[src/rtl/alu.sv]
// ---------------------------------------------------------------------------
// alu -- combinational 16-op ALU with a registered status (flag) register.
//
// Ports
//   CLK    in   rising-edge clock, used only by the status register
//   RST_N  in   asynchronous active-low reset (clears SR only)
//   ABUS   in   [WIDTH-1:0] operand A
//   BBUS   in   [WIDTH-1:0] operand B
//   FSEL   in   [3:0] operation select
//   CIN    in   carry-in, consumed only by RLC / RRC
//   FLGEN  in   status-register load enable
//   FOUT   out  [WIDTH-1:0] result (combinational)
//   Z,S,C,V out zero / sign / carry-borrow / overflow flags (combinational)
//   SR     out  [3:0] registered flags {V,C,S,Z}
// ---------------------------------------------------------------------------
module alu #(
  parameter int WIDTH = 16
) (
  input  logic             CLK,
  input  logic             RST_N,
  input  logic [WIDTH-1:0] ABUS,
  input  logic [WIDTH-1:0] BBUS,
  input  logic [3:0]       FSEL,
  input  logic             CIN,
  input  logic             FLGEN,
  output logic [WIDTH-1:0] FOUT,
  output logic             Z,
  output logic             S,
  output logic             C,
  output logic             V,
  output logic [3:0]       SR
);

  localparam int MSB = WIDTH - 1;

  localparam logic [3:0] OP_TSA = 4'h0;
  localparam logic [3:0] OP_INC = 4'h1;
  localparam logic [3:0] OP_DEC = 4'h2;
  localparam logic [3:0] OP_ADD = 4'h3;
  localparam logic [3:0] OP_SUB = 4'h4;
  localparam logic [3:0] OP_AND = 4'h5;
  localparam logic [3:0] OP_OR  = 4'h6;
  localparam logic [3:0] OP_XOR = 4'h7;
  localparam logic [3:0] OP_NOT = 4'h8;
  localparam logic [3:0] OP_SHL = 4'h9;
  localparam logic [3:0] OP_SHR = 4'hA;
  localparam logic [3:0] OP_ASR = 4'hB;
  localparam logic [3:0] OP_RLC = 4'hC;
  localparam logic [3:0] OP_RRC = 4'hD;

  localparam logic [WIDTH:0] ONE_W = {{WIDTH{1'b0}}, 1'b1};

  // One extra bit on every adder: the top bit is the carry (add) or the
  // borrow (subtract, two's-complement wraparound sets it when A < B).
  logic [WIDTH:0] add_w, sub_w, inc_w, dec_w;
  logic [WIDTH-1:0] res;
  logic c_flag, v_flag;
  logic [3:0] sr_q, sr_d;

  assign add_w = {1'b0, ABUS} + {1'b0, BBUS};
  assign sub_w = {1'b0, ABUS} - {1'b0, BBUS};
  assign inc_w = {1'b0, ABUS} + ONE_W;
  assign dec_w = {1'b0, ABUS} - ONE_W;

  always_comb begin
    res    = '0;
    c_flag = 1'b0;
    v_flag = 1'b0;
    unique case (FSEL)
      OP_TSA: res = ABUS;
      OP_INC: begin
        res    = inc_w[MSB:0];
        c_flag = inc_w[WIDTH];
        v_flag = ~ABUS[MSB] & inc_w[MSB];
      end
      OP_DEC: begin
        res    = dec_w[MSB:0];
        c_flag = dec_w[WIDTH];
        v_flag = ABUS[MSB] & ~dec_w[MSB];
      end
      OP_ADD: begin
        res    = add_w[MSB:0];
        c_flag = add_w[WIDTH];
        v_flag = (ABUS[MSB] == BBUS[MSB]) & (add_w[MSB] != ABUS[MSB]);
      end
      OP_SUB: begin
        res    = sub_w[MSB:0];
        c_flag = sub_w[WIDTH];
        v_flag = (ABUS[MSB] != BBUS[MSB]) & (sub_w[MSB] != ABUS[MSB]);
      end
      OP_AND: res = ABUS & BBUS;
      OP_OR:  res = ABUS | BBUS;
      OP_XOR: res = ABUS ^ BBUS;
      OP_NOT: res = ~ABUS;
      OP_SHL: begin
        res    = {ABUS[MSB-1:0], 1'b0};
        c_flag = ABUS[MSB];
        v_flag = ABUS[MSB] ^ ABUS[MSB-1];
      end
      OP_SHR: begin
        res    = {1'b0, ABUS[MSB:1]};
        c_flag = ABUS[0];
        v_flag = ABUS[MSB];
      end
      OP_ASR: begin
        res    = {ABUS[MSB], ABUS[MSB:1]};
        c_flag = ABUS[0];
      end
      OP_RLC: begin
        res    = {ABUS[MSB-1:0], CIN};
        c_flag = ABUS[MSB];
        v_flag = ABUS[MSB] ^ ABUS[MSB-1];
      end
      OP_RRC: begin
        res    = {CIN, ABUS[MSB:1]};
        c_flag = ABUS[0];
        v_flag = CIN ^ ABUS[MSB];
      end
      default: ; // reserved codes: zero result, Z=1 via the zero detect below
    endcase
  end

  assign FOUT = res;
  assign Z    = ~|res;
  assign S    = res[MSB];
  assign C    = c_flag;
  assign V    = v_flag;

  assign sr_d = FLGEN ? {v_flag, c_flag, res[MSB], ~|res} : sr_q;

  always_ff @(posedge CLK or negedge RST_N) begin
    if (!RST_N) sr_q <= 4'b0000;
    else        sr_q <= sr_d;
  end

  assign SR = sr_q;

endmodule

[config.mk]
export PLATFORM = ihp-sg13g2
export DESIGN_NAME = alu
export DESIGN_NICKNAME = d
export VERILOG_FILES = /design/src/rtl/alu.sv
export SDC_FILE = /design/constraint.sdc
export NUM_CORES = 1
export LEC_CHECK = 0
export BUFFER_PORTS_ARGS = -buffer_cell sg13g2_buf_4
export CAP_MARGIN = 20
export CELL_PAD_IN_SITES_DETAIL_PLACEMENT = 1
export CELL_PAD_IN_SITES_GLOBAL_PLACEMENT = 1
export CORE_ASPECT_RATIO = 1.1
export CORE_UTILIZATION = 35
export DETAILED_ROUTE_END_ITERATION = 10
export PLACE_DENSITY_LB_ADDON = 0.1
export SYNTH_ARGS = -nofsm -noshare
export SYNTH_HDL_FRONTEND = slang
export SYNTH_SLANG_ARGS = --single-unit
export TNS_END_PERCENT = 50
[constraint.sdc]
create_clock -name CLK -period 6.5 [get_ports CLK]
set_input_delay 1.3 -clock CLK [delete_from_list [all_inputs] [get_ports CLK]]
set_output_delay 1.3 -clock CLK [all_outputs]
set_load 0.05 [all_outputs]
==> results.cfg, run 1 <==
[run_status]
outcome = complete, no violations

[pwr]
p_leak_nw = 829
power.density_mw_per_mm2 = 39.2
vdd_drop_max_mv = 0.329
power_w = 0.000365

[critical_path]
path_delay_family = simple AND/OR/NAND/NOR gates
cp-start-kind = primary input
critPathBufInv = 3
crit_type = in2out
rr_worst_depth = 1
required_ns = 5.20
r2r_slack_ns = 6.08
worstPathArrival_ns = 3.97
crit_top_cell = nand4_1
critPathMaxStageDelay_ns = 0.49
critical_path_peak_fanout = 8
cp_slowest_cell = nor4_1
cp-end-kind = output port
reg2reg_from = SR[0]$_DFFE_PN0P_
r2r_end = SR[0]$_DFFE_PN0P_
path_cells = buf_4, buf_1, a21o_1, a22oi_1, nand4_1, nand2_1, mux2_1, nand4_1, nor4_1, nand4_1, nor4_2, buf_4

[synthesis]
synth_nets = 892
avgSynthCellArea_sq_um = 10.0
ys.flop_type = dfrbpq_1
synth_comb_area_leader = simple AND/OR/NAND/NOR gates
synth_mux_area_share_pct = 3.42
synth-compound-area-share_pct = 28.4
synth-seq-cells = 4
yosysTopAreaCellShare_pct = 7.96
ys_warn_count = 1
synth_top_area_cell = o21ai_1
netlist_top_cells_area = o21ai_1 8.0%, a21oi_1 6.8%, nand2_1 6.5%, nor2_1 5.7%, a221oi_1 5.6%
synthSimpleGateAreaFrac_pct = 48.6
yosysSeqAreaShare_pct = 2.29
synthCells = 852
synth_area_sq_mm = 0.00855
synth_top_cells_by_count = 77 x nand2_1, 75 x o21ai_1, 67 x nor2_1
ys_types = 34
synth-xor-area-share_pct = 5.09
yosysMostFrequentCell = nand2_1

[min_path]
worstHoldStart = SR[2]$_DFFE_PN0P_
hold_depth = 1
holdPathEnd = SR[2]$_DFFE_PN0P_
hold_class = reg2reg

[sta]
drv_fanout = 0
setup_viol = 0
fin_skew_ns = 0
min_period_ns = 5.27
worst_pin_slew_ns = 0.631
grt_setup_unrepaired = no
finalHoldViolCount = 0
fmax_mhz = 190
final.setup.tns_ns = 0
slew-limit-headroom_pct = 74.8
fin_crit_sh_pct = 81.0
final_max_slew_viol_count = 0

[clock_tree]
clock_latency_ns = 0.11
cts_tree = built
root_buffer = buf_8
cts-htree-levels = 1
cts_buffers = 3
clkTransAtPathRegs_ns = 0.02
numClockSinks = 4
post_cts_resized = 0
hold_buffers = 0
clock_path_buffers = 2
postCtsSetupBuffers = 0

[floorplanning]
boundaryPins = 64
dieArea_sq_mm = 0.0366
rows = 42
die_y_um = 199
tap_cells = 0
core_area_sq_mm = 0.0235
initial_core_util_pct = 36.3
die_w_um = 184

[global_routing]
grt_pass1_wl_um = 46500
grt_start_max_net_pins = 9
grt_usage_pct = 10.8
grt_pass1_vias = 6627
antenna_found_initial = 0
overflow = 0

[place]
io_buffers = 63
hpwlAfterDp_um = 25300
place_congestion = 0.498

[drt]
wirelength_um = 30200
drt_iter0_drc = 564
firstDrtPassIters = 5
vias_per_cell = 7.44
wl_per_cell_um = 33.3
vias = 6745
drtAntennaViolNets = 0
route.detailed.drc = 0

[cells_and_area]
syn_to_final_growth_pct = 8.87
antenna_cells = 0
largest_reg_flops = 4
fillCellCount = 1911
drive_gt1_share_pct = 8.38
num-nets-final = 949

[flow_run]
maxCapViolations = 0
[cell usage in the layout (no fill, tap or decap), types with 14 or more instances in the layout]
cell	Yosys	routed
a221oi_1	33	33
buf_4	5	63
nand3_1	42	42
nor3_1	38	38
a22oi_1	40	40
a21oi_1	64	64
or2_1	14	14
nor4_1	22	22
o21ai_1	75	75
and4_1	14	14
a21o_1	19	19
xnor2_1	20	20
nand2b_1	23	23
nand4_1	35	35
inv_1	32	32
and3_1	14	14
nor2_1	67	67
and2_1	32	32
buf_1	57	88
mux2_1	14	14
nor2b_1	27	27
nand2_1	77	77
[metrics by stage]
| stage | hold WS (ns) | setup slack [ns] | area (sq um) | utilization [%] | instances |
|---|---|---|---|---|---|
| after floorplan | 0.418 | 1.70 | 8550 | - | 852 |
| after detailed placement | 0.295 | 1.27 | 9240 | 39.2 | 904 |
| after CTS | 0.323 | 1.27 | 9310 | 39.5 | 907 |
| after global routing | 0.326 | 0.986 | 9310 | 39.5 | 907 |
| after global placement | 0.292 | 1.28 | 9240 | 39.2 | 904 |
| final | 0.318 | 1.23 | 9310 | 39.5 | 907 |
[routing by layer]
layer	global-route usage (%)	wire [um]	vias to the layer above
Metal5	0	30	-
Metal3	15.8	12800	292
Metal2	28.5	15500	3254
Metal4	0.135	1760	2
Metal1	-	-	3197
[logic make-up after synthesis]
logic type	Yosys count
mux	15
compound gates	232
buf+inv	131
simple gates	440
xor+xnor	30
flops	4
[area by class of cell]
class                      count  area (sq um)  share of cell area [%]
timing repair buffer         151          1550                    16.7
clock buffer                   3          70.8                   0.760
sequential                     4           196                    2.11
multi-input combinational    717          7310                    78.6
inverter                      32           174                    1.87
[worst max-delay path by stage]
stage / slack (ns) / cells after the start / end / startpoint
after detailed placement: 1.27 / 12 / Z / ABUS[2]
after global routing: 0.99 / 12 / Z / ABUS[2]
after CTS: 1.27 / 12 / Z / ABUS[2]
after floorplan: 1.70 / 12 / Z / ABUS[0]
after global placement: 1.28 / 12 / Z / ABUS[2]
final: 1.23 / 12 / Z / ABUS[2]
[report_power, final]
group / switching, W / internal, W / total [W]
clock: 0.00000822 / 0.0000337 / 0.0000426
sequential: 0.00000101 / 0.0000366 / 0.0000376
combinational: 0.000184 / 0.000100 / 0.000284
total: 0.000193 / 0.000171 / 0.000365
Note: power is estimated with default switching activity, not from simulation.
==> run 2: changes to the inputs <==
clock period = 4.98 ns   (was 6.5 ns; I/O delays follow)
==> results.cfg, run 2 (synthesis results as in run 1) <==
[drt]
drtAntennaViolNets = 0
route.detailed.drc = 0
metal3_wirelength_um = 13600
wl_metal2_um = 15700
firstDrtPassIters = 5
drt_iter0_drc = 492
vias = 6784
wl_per_cell_um = 34.3
wirelength_um = 31200
route.metal4.wl_um = 1780
vias_per_cell = 7.46

[sta]
fin_crit_sh_pct = 94.0
slew-limit-headroom_pct = 75.2
fmax_mhz = 214
hold_slack_ns = 0.310
finalHoldViolCount = 0
drv_fanout = 0
grt_setup_unrepaired = no
worst_pin_slew_ns = 0.622
min_period_ns = 4.68
final_max_slew_viol_count = 0
fin_skew_ns = 0
final.setup.tns_ns = 0
setup_viol = 0

[global_routing]
grt_start_max_net_pins = 9
grt_pass1_wl_um = 47600
antenna_found_initial = 0
grt_usage_pct = 11.1
grt_pass1_vias = 6741
overflow = 0

[cells_and_area]
antenna_cells = 0
largest_reg_flops = 4
num-nets-final = 951
mostFrequentLayoutCell = buf_1
syn_to_final_growth_pct = 9.04
drive_gt1_share_pct = 8.36
final_cells = 909
final_cell_mix = 90 x buf_1, 77 x nand2_1, 75 x o21ai_1

[min_path]
hold_class = reg2reg
worstHoldStart = SR[1]$_DFFE_PN0P_

[floorplanning]
core_area_sq_mm = 0.0235
rows = 42
die_y_um = 199
tap_cells = 0
initial_core_util_pct = 36.3
boundaryPins = 64
die_w_um = 184
dieArea_sq_mm = 0.0366

[critical_path]
reg2reg_from = SR[0]$_DFFE_PN0P_
path_cells = buf_4, buf_1, buf_1, nand2b_1, o21ai_1, buf_1, and2_1, a221oi_1, nand4_1, nor4_1, a221oi_1, or4_1, nor4_2, buf_4
crit_type = in2out
worstPathArrival_ns = 3.69
cp-start-kind = primary input
crit_top_cell = buf_1
cp_slowest_cell = o21ai_1
critical_path_peak_fanout = 8
critPathBufInv = 5
required_ns = 3.98
crit_start = FSEL[1]
critPathMaxStageDelay_ns = 0.29
cp-end-kind = output port
path_delay_family = simple AND/OR/NAND/NOR gates

[clock_tree]
clkTransAtPathRegs_ns = 0.02
post_cts_resized = 0
numClockSinks = 4
hold_buffers = 0
cts_tree = built
cts_buffers = 3
clock_latency_ns = 0.12
root_buffer = buf_8
postCtsSetupBuffers = 0
clock_path_buffers = 2
cts-htree-levels = 1

[place]
io_buffers = 63
hpwlAfterDp_um = 26100
placed_cells = 906
place_congestion = 0.549

[pwr]
p_leak_nw = 825
power.density_mw_per_mm2 = 51.6
vdd_drop_max_mv = 0.721

[run_status]
outcome = complete, no violations

[flow_run]
maxCapViolations = 0
## run 2: changes by cell type in the layout (fill, tap and decap cells not counted), sizes merged
cell / delta
buf: +2
## run 2: stage by stage
| stage | area (sq um) | utilization, % | total power [W] | setup slack (ns) |
|---|---|---|---|---|
| detailed placement | 9250 | 39.3 | 0.000421 | 0.313 |
| global route | 9320 | 39.6 | 0.000513 | 0.0611 |
| floorplan | 8550 | - | 0.000300 | 0.790 |
| global placement | 9250 | 39.3 | 0.000415 | 0.314 |
| finish | 9320 | 39.6 | 0.000481 | 0.297 |
| CTS | 9320 | 39.6 | 0.000478 | 0.295 |
## run 2: final cells by class
class	instances	area (sq um)
fill	1939	14200
clock buffer	3	70.8
timing repair buffer	153	1570
inverter	32	174
sequential	4	196
multi-input combinational	717	7310
## run 2: worst paths after layout
path                            depth (start not counted)  slack (ns)                end
worst min register to register                          2        0.31  SR[1]$_DFFE_PN0P_
max in group asynchronous                               1        3.89  SR[0]$_DFFE_PN0P_
worst max register to register                          1        4.55  SR[0]$_DFFE_PN0P_
worst min-delay path                                    2        0.31  SR[1]$_DFFE_PN0P_
worst max-delay path                                   14        0.30                  Z
min in group asynchronous                               1        1.07  SR[2]$_DFFE_PN0P_
## run 2: report_power, final
group,internal (W),switching (W)
sequential,0.0000478,0.00000141
clock,0.0000440,0.0000116
combinational,0.000131,0.000244
total,0.000223,0.000257
## run 2: metal layers
metal   share of wire (%)  track usage [%]  up-vias
Metal4                5.7            0.343        0
Metal3                 44             16.5      253
Metal1                  -                -     3210
Metal5                  0                0        -
Metal2                 51             28.9     3321
## run 2: tightest hold or removal path, cell delays in order (launching register included)
cell and delay (ns):
dfrbpq_1 0.18, nor2_1 0.06, a21oi_1 0.04
